## src/rtl/muldiv_ctrl.sv

```systemverilog
// HI/LO owner for the EX stage: sequential shift-add multiply and restoring divide.
// Optional build macro MULDIV_DIV0_TRAP_EN turns divide-by-zero into a one-cycle div0_err pulse.
module muldiv_ctrl #(
  parameter int unsigned DATA_W = 32,
  parameter int unsigned CNT_W  = 6
) (
  input  logic              CLK,
  input  logic              RST,
  input  logic              op_valid,
  input  logic [5:0]        funct,
  input  logic [DATA_W-1:0] Rdata1,
  input  logic [DATA_W-1:0] Rdata2,
  input  logic              kill,
  output logic              stall,
  output logic              busy,
  output logic              done,
  output logic [DATA_W-1:0] mf_data,
  output logic [DATA_W-1:0] hi,
  output logic [DATA_W-1:0] lo,
  output logic              div0_err
);

  localparam logic [5:0] F_MFHI  = 6'h10;
  localparam logic [5:0] F_MTHI  = 6'h11;
  localparam logic [5:0] F_MFLO  = 6'h12;
  localparam logic [5:0] F_MTLO  = 6'h13;
  localparam logic [5:0] F_MULT  = 6'h18;
  localparam logic [5:0] F_MULTU = 6'h19;
  localparam logic [5:0] F_DIV   = 6'h1A;
  localparam logic [5:0] F_DIVU  = 6'h1B;

  typedef enum logic [1:0] {S_IDLE, S_CALC, S_FIX} state_e;

  state_e                state_q;
  logic                  busy_q;
  logic                  done_q;
  logic                  is_div_q;
  logic                  neg_lo_q;
  logic                  neg_hi_q;
  logic [CNT_W-1:0]      count_q;
  logic [2*DATA_W-1:0]   acc_q;
  logic [DATA_W-1:0]     b_q;
  logic [DATA_W-1:0]     hi_q;
  logic [DATA_W-1:0]     lo_q;

  logic                  dec_mfhi, dec_mflo, dec_mt, dec_mul, dec_div;
  logic                  recognised, accept, start_op, trap_div0;
  logic                  op_signed, sa, sb, rt_zero;
  logic [DATA_W-1:0]     abs_a, abs_b;

  logic [DATA_W:0]       mul_sum;
  logic [DATA_W:0]       div_shift;
  logic                  div_ge;
  logic [DATA_W-1:0]     div_rem;
  logic [2*DATA_W-1:0]   step_d;
  logic [DATA_W-1:0]     fix_hi_d, fix_lo_d;

  assign dec_mfhi   = (funct == F_MFHI);
  assign dec_mflo   = (funct == F_MFLO);
  assign dec_mt     = (funct == F_MTHI) | (funct == F_MTLO);
  assign dec_mul    = (funct == F_MULT) | (funct == F_MULTU);
  assign dec_div    = (funct == F_DIV)  | (funct == F_DIVU);
  assign recognised = op_valid & (dec_mfhi | dec_mflo | dec_mt | dec_mul | dec_div);

  assign stall  = recognised & busy_q & ~kill;
  assign accept = recognised & ~busy_q & ~kill;

  assign op_signed = ~funct[0];
  assign sa        = op_signed & Rdata1[DATA_W-1];
  assign sb        = op_signed & Rdata2[DATA_W-1];
  assign abs_a     = sa ? -Rdata1 : Rdata1;
  assign abs_b     = sb ? -Rdata2 : Rdata2;
  assign rt_zero   = (Rdata2 == '0);

`ifdef MULDIV_DIV0_TRAP_EN
  assign trap_div0 = dec_div & rt_zero;
`else
  assign trap_div0 = 1'b0;
`endif

  assign start_op = accept & (dec_mul | dec_div) & ~trap_div0;

  // Multiply keeps {partial, multiplier} in acc; divide keeps {remainder, dividend}.
  always_comb begin
    mul_sum   = {1'b0, acc_q[2*DATA_W-1:DATA_W]} + (acc_q[0] ? {1'b0, b_q} : '0);
    div_shift = {acc_q[2*DATA_W-1:DATA_W], acc_q[DATA_W-1]};
    div_ge    = (div_shift >= {1'b0, b_q});
    div_rem   = div_ge ? (div_shift[DATA_W-1:0] - b_q) : div_shift[DATA_W-1:0];
    step_d    = is_div_q ? {div_rem, acc_q[DATA_W-2:0], div_ge}
                         : {mul_sum, acc_q[DATA_W-1:1]};
    if (!is_div_q) begin
      {fix_hi_d, fix_lo_d} = neg_lo_q ? -acc_q : acc_q;
    end else begin
      fix_lo_d = neg_lo_q ? -acc_q[DATA_W-1:0] : acc_q[DATA_W-1:0];
      fix_hi_d = neg_hi_q ? -acc_q[2*DATA_W-1:DATA_W] : acc_q[2*DATA_W-1:DATA_W];
    end
  end

  always_ff @(posedge CLK or negedge RST) begin
    if (!RST) begin
      state_q  <= S_IDLE;
      busy_q   <= 1'b0;
      done_q   <= 1'b0;
      is_div_q <= 1'b0;
      neg_lo_q <= 1'b0;
      neg_hi_q <= 1'b0;
      count_q  <= '0;
      acc_q    <= '0;
      b_q      <= '0;
      hi_q     <= '0;
      lo_q     <= '0;
    end else begin
      done_q <= 1'b0;
      unique case (state_q)
        S_IDLE: begin
          if (accept && dec_mt) begin
            if (funct[1]) lo_q <= Rdata1;
            else          hi_q <= Rdata1;
          end
          if (start_op) begin
            state_q  <= S_CALC;
            busy_q   <= 1'b1;
            count_q  <= '0;
            is_div_q <= dec_div;
            if (dec_div && rt_zero) begin
              // Raw dividend and no sign fix: leaves lo=all-ones, hi=rs.
              acc_q    <= {{DATA_W{1'b0}}, Rdata1};
              b_q      <= '0;
              neg_lo_q <= 1'b0;
              neg_hi_q <= 1'b0;
            end else if (dec_div) begin
              acc_q    <= {{DATA_W{1'b0}}, abs_a};
              b_q      <= abs_b;
              neg_lo_q <= sa ^ sb;
              neg_hi_q <= sa;
            end else begin
              acc_q    <= {{DATA_W{1'b0}}, abs_b};
              b_q      <= abs_a;
              neg_lo_q <= sa ^ sb;
              neg_hi_q <= sa ^ sb;
            end
          end
        end
        S_CALC: begin
          if (kill) begin
            state_q <= S_IDLE;
            busy_q  <= 1'b0;
          end else begin
            acc_q   <= step_d;
            count_q <= count_q + CNT_W'(1);
            if (count_q == CNT_W'(DATA_W - 1)) begin
              state_q <= S_FIX;
              done_q  <= 1'b1;
            end
          end
        end
        S_FIX: begin
          state_q <= S_IDLE;
          busy_q  <= 1'b0;
          if (!kill) begin
            hi_q <= fix_hi_d;
            lo_q <= fix_lo_d;
          end
        end
        default: begin
          state_q <= S_IDLE;
          busy_q  <= 1'b0;
        end
      endcase
    end
  end

`ifdef MULDIV_DIV0_TRAP_EN
  logic div0_err_q;

  always_ff @(posedge CLK or negedge RST) begin
    if (!RST) div0_err_q <= 1'b0;
    else      div0_err_q <= accept & trap_div0;
  end

  assign div0_err = div0_err_q;
`else
  assign div0_err = 1'b0;
`endif

  always_comb begin
    mf_data = '0;
    if (op_valid && dec_mfhi)      mf_data = hi_q;
    else if (op_valid && dec_mflo) mf_data = lo_q;
  end

  // A kill landing in FIX suppresses the commit, so the pulse is masked too.
  assign done = done_q & ~kill;
  assign busy = busy_q;
  assign hi   = hi_q;
  assign lo   = lo_q;

endmodule

```

## config.mk

```make
export PLATFORM = asap7
export DESIGN_NAME = muldiv_ctrl
export DESIGN_NICKNAME = d
export VERILOG_FILES = /design/src/rtl/muldiv_ctrl.sv
export SDC_FILE = /design/constraint.sdc
export NUM_CORES = 1
export LEC_CHECK = 0
export CAP_MARGIN = 20
export CORE_MARGIN = 0.75
export CORE_UTILIZATION = 50
export CORNER = TC
export CTS_BUF_LIST = BUFx8_ASAP7_75t_R
export CTS_CLUSTER_SIZE = 16
export DETAILED_ROUTE_END_ITERATION = 10
export DONT_BUFFER_PORTS = 1
export GPL_ROUTABILITY_DRIVEN = 0
export PLACE_DENSITY_LB_ADDON = 0.3
export SLEW_MARGIN = 40
export SYNTH_ARGS = -nofsm -noshare
export SYNTH_HDL_FRONTEND = slang
export SYNTH_SLANG_ARGS = --single-unit
```

## constraint.sdc

```tcl
# times in ps, capacitances in fF
create_clock -name CLK -period 740 [get_ports CLK]
set_clock_uncertainty 20 [all_clocks]
set_input_delay 37 -clock CLK [delete_from_list [all_inputs] [get_ports CLK]]
set_output_delay 37 -clock CLK [all_outputs]
set_load 2 [all_outputs]
```

# Word level (Yosys, flattened, before mapping)
# Cells that the tools add are included.
[word_totals]
ff_bits = 173
inputBits = 74
[op_classes]
addsub = 8
magnitude_cmp = 1
eq_ne = 19
muxes = 43
bitwise_logic = 21
reduce_logical = 14
[ops]
columns = ["operator", "n"]
rows = [
  ["$mux 32", 20],
  ["$mux 64", 4],
  ["$neg 32->32", 4],
  ["$pmux 32 s2", 2],
  ["$pmux 64 s2", 1],
  ["$neg 64->64", 1],
  ["$eq 6x5->1 const B", 9],
  ["$add 32x32->33", 1],
  ["$ge 33x32->1", 1],
  ["$logic_not 32->1", 1],
  ["$sub 32x32->32", 1],
  ["$ne 2x2->1 const B", 7],
  ["$mux 6", 2],
  ["$pmux 6 s2", 1],
  ["$and 1x1->1", 9],
  ["$mux 1", 8],
  ["$or 1x1->1", 8],
  ["$reduce_and 4->1", 2],
  ["$add 6x1->6 const B", 1],
  ["$mux 2", 3],
  ["$reduce_and 2->1", 3],
  ["$logic_and 1x1->1", 4],
  ["$pmux 2 s2", 1],
  ["$reduce_bool 2->1", 2],
  ["8 further kinds", 10],
]

# Logic depth before layout (Yosys ltp)
# Gate-level depths: netlist (run 1).
[logic_depth]
ltp_word = 11
ltp_mapped = 18

# Worst setup path after synthesis (run 1)
# Ideal clock, no wire load.
[synth_timing]
path_type = "reg2reg"
from = "reg acc_q[0]"
to = "reg acc_q[47]"
t_arrival_ps = 620.8
t_required_ps = 698.9
path_slack_ps = 78.1
stages_incl_launch_ff = 19
path_cell_list = "DFFASRHQNx1 -> BUFx2 -> BUFx2 -> BUFx2 -> BUFx2 -> BUFx2 -> BUFx2 -> OR2x2 -> FAx1 -> INVx1 -> OR3x1 -> OA211x2 -> OR3x1 -> OA211x2 -> OA31x2 -> OA21x2 -> XNOR2x2 -> AO221x1 -> AO22x1"
[synth_between]
elab_chain_len = 5
[synth_rtl]
columns = ["item", "line_no", "text"]
rows = [
  ["from (decl)", "41", "logic [2*DATA_W-1:0] acc_q;"],
  ["from (signal assigned)", "127", "acc_q <= {{DATA_W{1'b0}}, Rdata1};"],
  ["from (signal assigned)", "132", "acc_q <= {{DATA_W{1'b0}}, abs_a};"],
  ["from (signal assigned)", "137", "acc_q <= {{DATA_W{1'b0}}, abs_b};"],
  ["$mux 32", "85", "mul_sum = {1'b0, acc_q[2*DATA_W-1:DATA_W]} + (acc_q[0] ? {1'b0, b_q} : '0);"],
  ["$add 32x32->33", "85", ""],
  ["$mux 64", "89", "step_d = is_div_q ? {div_rem, acc_q[DATA_W-2:0], div_ge}"],
  ["$mux 64", "145", "if (kill) begin"],
  ["$pmux 64 s2", "114", "unique case (state_q)"],
]
# Every way passes these cells. The select of a mux whose other input is x is not followed.
# A chain may end at the register's enable or synchronous reset.

# Worst setup path in the final report (run 1)
[layout_timing]
from = "reg acc_q[0]"
to = "reg acc_q[52]"
# Same word-level chain as after synthesis.

==> results by group, run 1 <==
Clock tree
  • CTS Root Cell: BUFx8
  • Clk sink count: 173
  • Clock buffer count from CTS: 17
  • CTS tree: done
  • CTS HTree Levels: 4
  • Worst skew pair latency: 73 ps
  • Clk slew on worst S/H paths: 22 ps
  • Clock Tree Buf Depth: 2

Floorplan
  • Starting Density: 0.506
  • Die X: 25.8 um
  • Die area: 666 sq um
  • Core Area: 584 sq um
  • Die height: 25.8 um
  • # rows: 89
  • Io pins: 174

Hold path
  • Hold path start: Rdata1[29]
  • Hold WC Path Type: in -> reg
  • Hold-critical path depth: 3

Timing
  • Fmax: 1640 MHz
  • Final worst-path cycle share: 0.825
  • Fin Setup TNS: 0 ps
  • Fin. max-slew vios: 0
  • Final-report hold violation count: 0
  • Max_slew headroom: 0.455
  • RSZ-0062 raised after global routing: no
  • Hold WS: 3.99 ps
  • Final setup viols: 0
  • Final WS setup: 130 ps
  • Minimum clock period: 610 ps
  • Worst-Margin Slew: 174 ps

Placement
  • Pre-CTS setup slack: 143 ps
  • HPWL after DPL: 6650 um
  • Port-buffer cells: 0

Pwr
  • Overall Power: 0.899 mW
  • Maximum vdd drop: 1220 uV
  • Pwr dens: 2860 nW/um^2
  • P_leak: 289 nW

Routing
  • Starting DRT DRC Count: 698
  • Wire length per cell: 3.24 um
  • # DRC: 0
  • Detail Route M4 WL: 1570 um
  • DR pass1 iterations: 6
  • Antenna Violating Nets Remaining: 0
  • Routed wl M3: 4160 um
  • Final WL: 8960 um
  • Vias per cell: 9.16
  • Via count: 25,400
  • Top sig layer: M6
  • Detailed-routing wirelength on M2: 2970 um

Setup path
  • CP Class: reg -> reg
  • Crit path max fanout: 27
  • Max stage delay on crit path: 102 ps
  • CP arrival: 654 ps
  • Worst-path cell chain: BUFx3 > INVx1 > BUFx3 > OA21x2 > OR3x1 > AOI22x1 > AND3x1 > AO21x1 > AO21x1 > XOR2x2 > AO222x2 > AO22x1
  • Required time of the worst setup path: 783 ps
  • Setup crit start kind: flip-flop
  • Reg2Reg Capture Point: acc_q[52]
  • Cells on worst reg2reg path: 12
  • R2r startpoint: acc_q[0]
  • End point of the critical path: acc_q[52]
  • Critical-path top delay cell: DFFASRHQNx1
  • Worst Setup SP: acc_q[0]
  • Setup crit end kind: flip-flop
  • R2R Setup Slk: 130 ps

Yosys
  • Cell count after synthesis: 2,436
  • Area fraction of the dominant cell type after synthesis: 0.222
  • Simple-gate share of the synthesized area: 0.235
  • Sequential area share after synthesis: 0.222
  • Largest family of logic cells by synthesized area: compound AO/OA/AOI/OAI gates
  • #FFs+latches synth: 173
  • Most used DFF post-synth: DFFASRHQNx1
  • Async S/R FF share, synth: 1.00
  • Adder-cell area share of the yosys netlist: 0.0147
  • Unique cell type count in the Yosys netlist: 44
  • Mapped Area: 295 sq um
  • Compound-cell area share of the yosys netlist: 0.315
  • Synth top cells by count: AO21x1, XNOR2x2, BUFx2
  • Xor/xnor share of the synthesized area: 0.136
  • YS warnings: 1
  • Top-count cell post-synth: AO21x1
  • Syn avg cell area: 0.121 sq um
  • Cell taking the most area after synthesis: DFFASRHQNx1
  • Largest cells by area after synthesis: DFFASRHQNx1, XNOR2x2, OA211x2

Finish
  • Final Net Count: 2,654
  • Layout Utilization: 0.539
  • FILL cells: 3,022
  • Antenna Cells: 0
  • Area delta synth->final: 6.46%
  • Share of cells above drive strength 1: 0.401

Global routing
  • Pin count of the biggest net entering global routing: 170
  • Vias in the first global route: 21,100
  • Grt ovf: 0
  • All-Layer GR Usage: 0.156
  • First-pass GRT wire length: 12,900 um

Outcome
  • Status: complete, no violations

Flow run
  • Max-cap viol count: 0
-- area by class of cell --
class	count	area, sq um	area share
multi-input combinational	1871	207	0.657
sequential	173	65.6	0.209
timing repair buffer	154	15.0	0.0477
inverter	187	8.19	0.0261
tie	174	7.61	0.0242
tap	178	5.19	0.0165
clock inverter	15	3.22	0.0102
clock buffer	17	2.97	0.00946
-- placed cells by master, fill, tap and decap left out, drive strengths merged, types with 6 or more instances in the layout --
| cell | netlist | layout |
|---|---|---|
| AO21 | 228 | 228 |
| XNOR2 | 208 | 208 |
| INV | 187 | 195 |
| OA211 | 193 | 193 |
| NAND2 | 187 | 187 |
| DFFASRHQN | 173 | 173 |
| TIEHI | 1 | 173 |
| BUF | 203 | 171 |
| AND2 | 140 | 140 |
| OA21 | 136 | 136 |
| AOI21 | 99 | 99 |
| AND3 | 87 | 87 |
| OR3 | 81 | 81 |
| NOR2 | 80 | 80 |
| OR2 | 68 | 68 |
| AND4 | 49 | 49 |
| XOR2 | 42 | 42 |
| AO221 | 34 | 34 |
| MAJ | 30 | 30 |
| AO32 | 30 | 30 |
| OR4 | 28 | 28 |
| OAI21 | 26 | 26 |
| AND5 | 21 | 21 |
| AO22 | 19 | 19 |
| AOI22 | 12 | 12 |
| OR5 | 11 | 11 |
| OA22 | 7 | 7 |
| NOR3 | 7 | 7 |
| AOI211 | 7 | 7 |
| CKINVDC | 0 | 7 |
| OAI22 | 6 | 6 |
-- flip-flops by register name, summed over array words and instances (netlist names) --
name and count:
state_q 2, acc_q 64, is_div_q 1, neg_lo_q 1, hi 32, done_q 1
b_q 32, count_q 6, lo 32, busy 1, neg_hi_q 1
-- worst min path at each step --
stage | to | slack (ps)
floorplan | acc_q[0] | -4
global placement | count_q[0] | 7
detailed placement | count_q[2] | 7
CTS | b_q[17] | 0.5
global route | b_q[29] | 0.01
finish | b_q[29] | 4
-- worst max-delay path, delay by kind of cell, from the launching register on --
kind	cells	cell delay (ps)
AOI/OAI and AO/OA	6	181
xor gates and xnor gates	1	33
buffers and inverters	3	187
DFF	1	102
and+or+nand+nor	2	68
-- metrics by stage --
step / cell area, sq um / cells
floorplan: 303 / 2608
global placement: 296 / 2614
detailed placement: 298 / 2627
CTS: 311 / 2751
global route: 315 / 2769
finish: 315 / 2769
-- metal layers --
layer,global-route usage,vias to the layer above
M3,0.298,2508
M7,0,-
M1,-,8749
M6,0,0
M2,0.363,13800
M5,0.0336,8
M4,0.0727,259
-- repair_timing --
| item | in CTS | in global routing |
|---|---|---|
| hold buffers | 92 | 3 |
| setup buffers | 0 | 0 |
| endpoints found under the setup margin | 0 | 0 |
| endpoints found under the hold margin | 278 | 44 |
-- power breakdown --
part | leakage (nW) | switching (mW) | internal (mW)
logic | 251 | 0.186 | 0.196
registers | 30.8 | 0.0451 | 0.244
clock network | 6.68 | 0.134 | 0.0948
-- cells by family (layout without fill, tap and decap cells) --
family | count (synthesis) | after routing
and+or+nand+nor | 761 | 761
xor gates and xnor gates | 250 | 250
adders and majority gates | 32 | 32
buffers and inverters | 390 | 373
other | 2 | 174
AOI/OAI and AO/OA | 828 | 828
DFF | 173 | 173
No activity file was read; power rests on OpenSTA's default activity.
==> run 2: changes to the inputs <==
- ABC_AREA: unset -> 1
- clock period: 740 -> 490 ps (I/O delays scaled with it)
==> run 2 against run 1 <==
Compared with the run above:
- the flow now finishes with violations (negative hold slack)
- wire length grew 18%
- combinational power grew to 2.9 times the previous value
- power grew 110%
- first-iteration DRC count grew 6.6%
- register-to-register slack lost 110 ps
- clock power grew 50%
- worst hold slack lost 5.9 ps
- synthesized area grew 6.4%
- cell count grew 21%
- sequential share of layout area shrank 2.0 points
- setup slack lost 110 ps
- via count grew 11%
- critical path type unchanged
- highest routed layer is now M7
==> results by group, run 2 <==
Finish
  • Most common cell after layout, fill and taps aside: INVx1
  • Area delta synth->final: 10.7%
  • FILL cells: 3,248 (+7.5%)
  • Most frequent cells in the layout: INVx1, AO21x1, NOR2x1
  • Largest Register: acc_q
  • Max reg flops: 64 (unchanged)
  • Layout Utilization: 0.559 (+0.0207)
  • Antenna Cells: 0 (unchanged)
  • Share of cells above drive strength 1: 0.273 (-0.128)
  • Final Net Count: 3,237 (+22%)

Timing
  • Final-report hold violation count: 1 (+1)
  • Worst-Margin Slew: 245 ps (+70.8 ps)
  • Minimum clock period: 475 ps (-136 ps)
  • Final WS setup: 15.2 ps (-114 ps)
  • Fin. max-slew vios: 0 (unchanged)
  • Max_slew headroom: 0.234 (-0.221)
  • Hold WS: -1.93 ps (-5.92 ps)
  • Fin Setup TNS: 0 ps (unchanged)
  • RSZ-0062 raised after global routing: no
  • Final setup viols: 0 (unchanged)
  • Fmax: 2110 MHz (+29%)
  • Final worst-path cycle share: 0.969 (+0.144)

Floorplan
  • Io pins: 174 (unchanged)
  • Core Area: 622 sq um (+6.6%)
  • Starting Density: 0.505 (-0.000719)
  • Die height: 26.6 um (+3.0%)
  • # rows: 92 (+3.4%)
  • Die X: 26.6 um (+3.0%)
  • Die area: 706 sq um (+6.1%)

Clock tree
  • CTS Root Cell: BUFx8
  • Clock buffer count from CTS: 17 (unchanged)
  • CTS HTree Levels: 4 (unchanged)
  • Worst skew pair latency: 76 ps (+3 ps)
  • CTS tree: done
  • Clock Tree Buf Depth: 2 (unchanged)
  • Clk sink count: 173 (unchanged)
  • Clk slew on worst S/H paths: 22 ps (about the same)

Global routing
  • Grt ovf: 0 (unchanged)
  • M3 usage: 0.358 (+0.0608)
  • Gr busiest metal: M2
  • M2 Use GR: 0.382 (+0.0194)
  • GR Util M4: 0.0740 (+0.00124)
  • Pin count of the biggest net entering global routing: 105 (-38%)
  • First-pass GRT wire length: 15,000 um (+17%)
  • Vias in the first global route: 24,400 (+16%)
  • All-Layer GR Usage: 0.177 (+0.0210)

Setup path
  • Worst-path cell chain: BUFx4f > OR3x1 > NAND2x1 > NOR2x1 > AOI21x1 > OAI21x1 > INVx1 > AOI21x1 > OAI21x1 > OAI21x1 > NOR2x1 > NOR2x1 > OAI21x1
  • Crit path max fanout: 34 (+26%)
  • Required time of the worst setup path: 522 ps (-261 ps)
  • CP arrival: 507 ps (-147 ps)
  • Critical-path top delay cell: DFFASRHQNx1
  • CP Class: reg -> reg
  • Most Frequent Cell on Critical Path: OAI21x1
  • Setup crit start kind: flip-flop
  • Max stage delay on crit path: 79 ps (-23 ps)
  • Setup crit end kind: flip-flop

Yosys
  • Largest cells by area after synthesis: DFFASRHQNx1, OAI21x1, AOI21x1
  • #FFs+latches synth: 173 (unchanged)
  • Mapped Area: 314 sq um (+6.4%)
  • Async S/R FF share, synth: 1.00 (unchanged)
  • Top-count cell post-synth: INVx1
  • Cell count after synthesis: 2,797 (+15%)
  • Sequential area share after synthesis: 0.209 (-0.0134)
  • Synth top cells by count: INVx1, AO21x1, NOR2x1
  • Syn avg cell area: 0.112 sq um (-7.3%)
  • Unique cell type count in the Yosys netlist: 47 (+6.8%)
  • Most used DFF post-synth: DFFASRHQNx1
  • YS warnings: 1 (unchanged)
  • Cell taking the most area after synthesis: DFFASRHQNx1
  • Area fraction of the dominant cell type after synthesis: 0.209 (-0.0134)

Pwr
  • P_leak: 305 nW (+5.5%)
  • Overall Power: 1.93 mW (+110%)
  • Maximum vdd drop: 2270 uV (+85%)
  • Pwr dens: 5530 nW/um^2 (+93%)

Routing
  • Starting DRT DRC Count: 744 (+6.6%)
  • Wire length per cell: 3.15 um (-2.8%)
  • # DRC: 0 (unchanged)
  • DR pass1 iterations: 6 (unchanged)
  • Via count: 28,300 (+11%)
  • Final WL: 10,600 um (+18%)
  • Vias per cell: 8.42 (-8.1%)
  • Antenna Violating Nets Remaining: 0 (unchanged)

Outcome
  • Status: complete, but fails checks
  • Failing checks: negative hold slack

Hold path
  • Hold WC Path Type: in -> async

Placement
  • Port-buffer cells: 0 (unchanged)
  • HPWL after DPL: 8310 um (+25%)
  • Pre-CTS setup slack: 24.9 ps (-119 ps)

Flow run
  • Max-cap viol count: 0 (unchanged)
-- run 2: cell types whose count changed after synthesis, moves of 29 or more --
cell,change
OA211x2,-190
NAND3x1,+29
OR2x2,-56
NAND2x1,+45
MAJx2,-29
XNOR2x2,-170
BUFx2,-81
NOR2x1,+178
AO21x1,+55
INVx1,+184
AOI21x1,+133
AND2x2,+62
OAI21x1,+219
-- run 2: logic make-up (layout without fill, tap and decap cells) --
family                     Yosys count  in the layout  synth area share
AOI/OAI and AO/OA                 1002           1002             0.352
xor gates and xnor gates           115            115            0.0590
adders and majority gates            3              3           0.00172
buffers and inverters              537            742            0.0948
DFF                                173            173             0.209
other                                2            174          0.000278
and+or+nand+nor                    965            965             0.284
-- run 2: worst max-delay path, delay by kind of cell, from the launching register on --
kind | cells | cell delay (ps)
buffers and inverters | 2 | 62
flip-flops | 1 | 79
AND/OR/NAND/NOR | 5 | 158
AO/OA/AOI/OAI | 6 | 117
-- run 2: final cells by class --
class / instances / area, sq um / share of cell area
Clock buffer: 19 / 3.32 / 0.00955
Inverter: 384 / 17.1 / 0.0491
Clock inverter: 13 / 2.70 / 0.00775
Tap cell: 184 / 5.37 / 0.0154
Timing Repair Buffer: 326 / 27.5 / 0.0789
Multi-Input combinational cell: 2085 / 219 / 0.629
Sequential cell: 173 / 65.6 / 0.188
Tie cell: 174 / 7.61 / 0.0219
-- run 2: through the flow --
step                hold WS, ps  cells  instance area (sq um)
finish                    -1.93   3358                    348
global route              0.779   3358                    348
CTS                      0.0126   3353                    347
detailed placement        -12.0   3096                    324
global placement          -1.55   3091                    323
floorplan                 -16.7   2969                    322
-- run 2: what timing repair did --
item                                    in CTS  in global routing
hold buffers                               225                  2
endpoints found under the setup margin       0                  2
setup buffers                                0                  0
hold endpoints to repair                   304                  2
-- run 2: final timing paths --
path	startpoint	endpoint	slack, ps	cells past startpoint
max in group asynchronous	RST	hi[14]	362	6
hold reg to reg	lo[28]	lo[28]	39	1
hold / removal	RST	done_q	-2	5
setup / recovery	acc_q[0]	acc_q[61]	15	13
setup reg to reg	acc_q[0]	acc_q[61]	15	13
min in group CLK	Rdata1[19]	acc_q[19]	4	6
-- run 2: report_power, final --
group	switching, mW	internal [mW]	leakage, nW
Clock	0.192	0.150	6.40
Sequential	0.0694	0.401	29.4
Combinational	0.675	0.439	269
Total	0.937	0.989	305
-- run 2: per-layer routing --
metal,wire length [um],up-vias,share of wire
M1,-,9843,-
M2,3190,15100,0.30
M3,5090,2876,0.48
M4,1800,391,0.17
M5,473,26,0.045
M6,17,2,0.0016
M7,2,-,0.00019
==> run 3: changes to the inputs <==
- CELL_PAD_IN_SITES_DETAIL_PLACEMENT: unset -> 0
- CELL_PAD_IN_SITES_GLOBAL_PLACEMENT: unset -> 1
- CORE_UTILIZATION: 50 -> 46
==> run 3 against run 2 <==
Compared with the run above:
- the flow now finishes without violations
- combinational power barely moved
- power rose by 0.10%
- worst hold slack improved by 5.4 ps
- setup slack worse by 5.9 ps
- sequential share of layout area shrank 0.19 points
- clock power is essentially flat
- core utilization down 4.0 points
- maximum frequency is 1.2% lower
- global-route usage fell by 1.1 points
- first-iteration DRC count is 16% lower
- wire length rose by 1.6%
- largest power group unchanged
==> results by group, run 3 (synthesized netlist as in run 2, its figures left out) <==
Pwr
  • Maximum vdd drop: 2310 uV (+1.8%)
  • P_leak: 307 nW (+0.89%)
  • Pwr dens: 5480 nW/um^2 (-0.90%)

Global routing
  • All-Layer GR Usage: 0.166 (-0.0110)
  • First-pass GRT wire length: 15,200 um (+1.4%)
  • Grt ovf: 0 (unchanged)
  • Vias in the first global route: 24,400 (-0.0082%)
  • Pin count of the biggest net entering global routing: 104 (-0.95%)

Finish
  • Largest Register: acc_q
  • Max reg flops: 64 (unchanged)
  • Share of cells above drive strength 1: 0.277 (+0.00487)
  • Final Net Count: 3,258 (+0.65%)
  • Most frequent cells in the layout: INVx1, AO21x1, NOR2x1
  • Most common cell after layout, fill and taps aside: INVx1
  • Area delta synth->final: 11.8%
  • Antenna Cells: 0 (unchanged)

Clock tree
  • Clock buffer count from CTS: 17 (unchanged)
  • Worst skew pair latency: 75 ps (about the same)
  • Clk slew on worst S/H paths: 22 ps (about the same)
  • CTS Root Cell: BUFx8
  • Clk sink count: 173 (unchanged)
  • Clock Tree Buf Depth: 2 (unchanged)
  • CTS HTree Levels: 4 (unchanged)
  • CTS tree: done

Floorplan
  • Die X: 27.6 um (+4.0%)
  • Io pins: 174 (unchanged)
  • Die height: 27.6 um (+4.0%)
  • Die area: 764 sq um (+8.2%)
  • Core Area: 677 sq um (+8.8%)
  • # rows: 96 (+4.3%)
  • Starting Density: 0.464 (-0.0411)

Routing
  • Final WL: 10,700 um (+1.6%)
  • Top sig layer: M7
  • Detailed-routing wirelength on M2: 3540 um (+11%)
  • Antenna Violating Nets Remaining: 0 (unchanged)
  • Wire length per cell: 3.12 um (-0.68%)
  • Routed wl M3: 5470 um (+7.5%)
  • Via count: 28,200 (-0.27%)
  • Vias per cell: 8.20 (-2.5%)
  • Detail Route M4 WL: 1180 um (-34%)
  • Starting DRT DRC Count: 622 (-16%)
  • DR pass1 iterations: 6 (unchanged)
  • # DRC: 0 (unchanged)

Placement
  • Pre-CTS setup slack: 17.3 ps (-7.67 ps)
  • HPWL after DPL: 8430 um (+1.5%)
  • Port-buffer cells: 0 (unchanged)

Timing
  • Final-report hold violation count: 0 (-1)
  • Final WS setup: 9.38 ps (-5.86 ps)
  • RSZ-0062 raised after global routing: no
  • Minimum clock period: 481 ps (+5.86 ps)
  • Fin Setup TNS: 0 ps (unchanged)
  • Fin. max-slew vios: 0 (unchanged)
  • Worst-Margin Slew: 156 ps (-89.0 ps)
  • Fmax: 2080 MHz (-1.2%)
  • Final setup viols: 0 (unchanged)
  • Final worst-path cycle share: 0.981 (+0.0120)
  • Max_slew headroom: 0.512 (+0.278)

Setup path
  • Setup crit start kind: flip-flop
  • CP arrival: 511 ps (+4 ps)
  • Required time of the worst setup path: 520 ps (-2 ps)
  • Crit path max fanout: 35 (+2.9%)
  • CP Class: reg -> reg
  • Setup crit end kind: flip-flop

Flow run
  • Max-cap viol count: 0 (unchanged)

Hold path
  • Hold WC Path Type: in -> reg

Outcome
  • Status: complete, no violations
[run 3: cell types whose count changed in the layout (fill, tap and decap cells not counted), moves of 2 or more]
| cell | before | now |
|---|---|---|
| BUFx16f | 2 | 0 |
| BUFx2 | 225 | 240 |
| BUFx24 | 2 | 4 |
| BUFx3 | 78 | 84 |
| BUFx4f | 3 | 1 |
| BUFx8 | 21 | 19 |
| CKINVDCx8 | 1 | 3 |
| INVx4 | 3 | 1 |
| INVx8 | 1 | 3 |
[run 3: what timing repair did]
item                                    4_1_cts  5_1_grt
hold buffers                                241        1
endpoints found under the setup margin        0        9
setup buffers                                 0        2
endpoints found under the hold margin       304        1
[run 3: worst paths after layout]
check,start,endpoint,slack [ps],depth (start not counted)
max in group asynchronous,RST,b_q[8],332,6
hold reg to reg,lo[24],lo[24],39,1
setup / recovery,acc_q[0],acc_q[57],9,13
setup reg to reg,acc_q[0],acc_q[57],9,13
hold / removal,Rdata1[15],lo[15],4,4
min in group asynchronous,RST,hi[31],4,5
[run 3: area by class of cell]
type                       instances  area (sq um)
multi-input combinational       2085           219
tap                              241          7.03
fill                            3814           326
inverter                         384          17.1
clock inverter                    14          2.87
timing repair buffer             347          29.5
sequential                       173          65.6
tie                              174          7.61
clock buffer                      17          2.97
[run 3: report_power, final]
part | total (mW) | leakage, nW | internal (mW) | switching (mW)
Sequential | 0.469 | 29.4 | 0.401 | 0.0684
Combinational | 1.12 | 272 | 0.446 | 0.672
Clock | 0.341 | 6.34 | 0.140 | 0.201
Total | 1.93 | 307 | 0.986 | 0.942
[run 3: metal layers]
metal,vias up,global-route usage
M5,2,0.0545
M2,15700,0.358
M6,2,0
M1,9886,-
M4,332,0.0403
M3,2257,0.355
M7,-,0
[run 3: per-stage QoR]
stage          hold WS (ps)  total power [mW]  std cells   util  area, sq um
2_1_floorplan         -16.7              1.36       2969      -          322
3_3_place_gp          -1.49              1.51       3152  0.480          325
3_5_place_dp          -2.36              1.52       3154  0.481          326
4_1_cts               0.211              1.91       3426  0.516          349
5_1_grt               0.913              1.98       3435  0.519          352
6_report               3.52              1.93       3435  0.519          352
[run 3: critical path, cell delays in order, from the launching register on]
cell,delay [ps]
DFFASRHQNx1,78
BUFx6f,33
OR3x1,58
NAND2x1,39
NOR2x1,33
AND2x2,34
AND2x2,23
NAND2x1,13
AOI21x1,17
NOR2x1,17
NAND2x1,11
AOI21x1,16
AOI21x1,15
OAI21x1,14
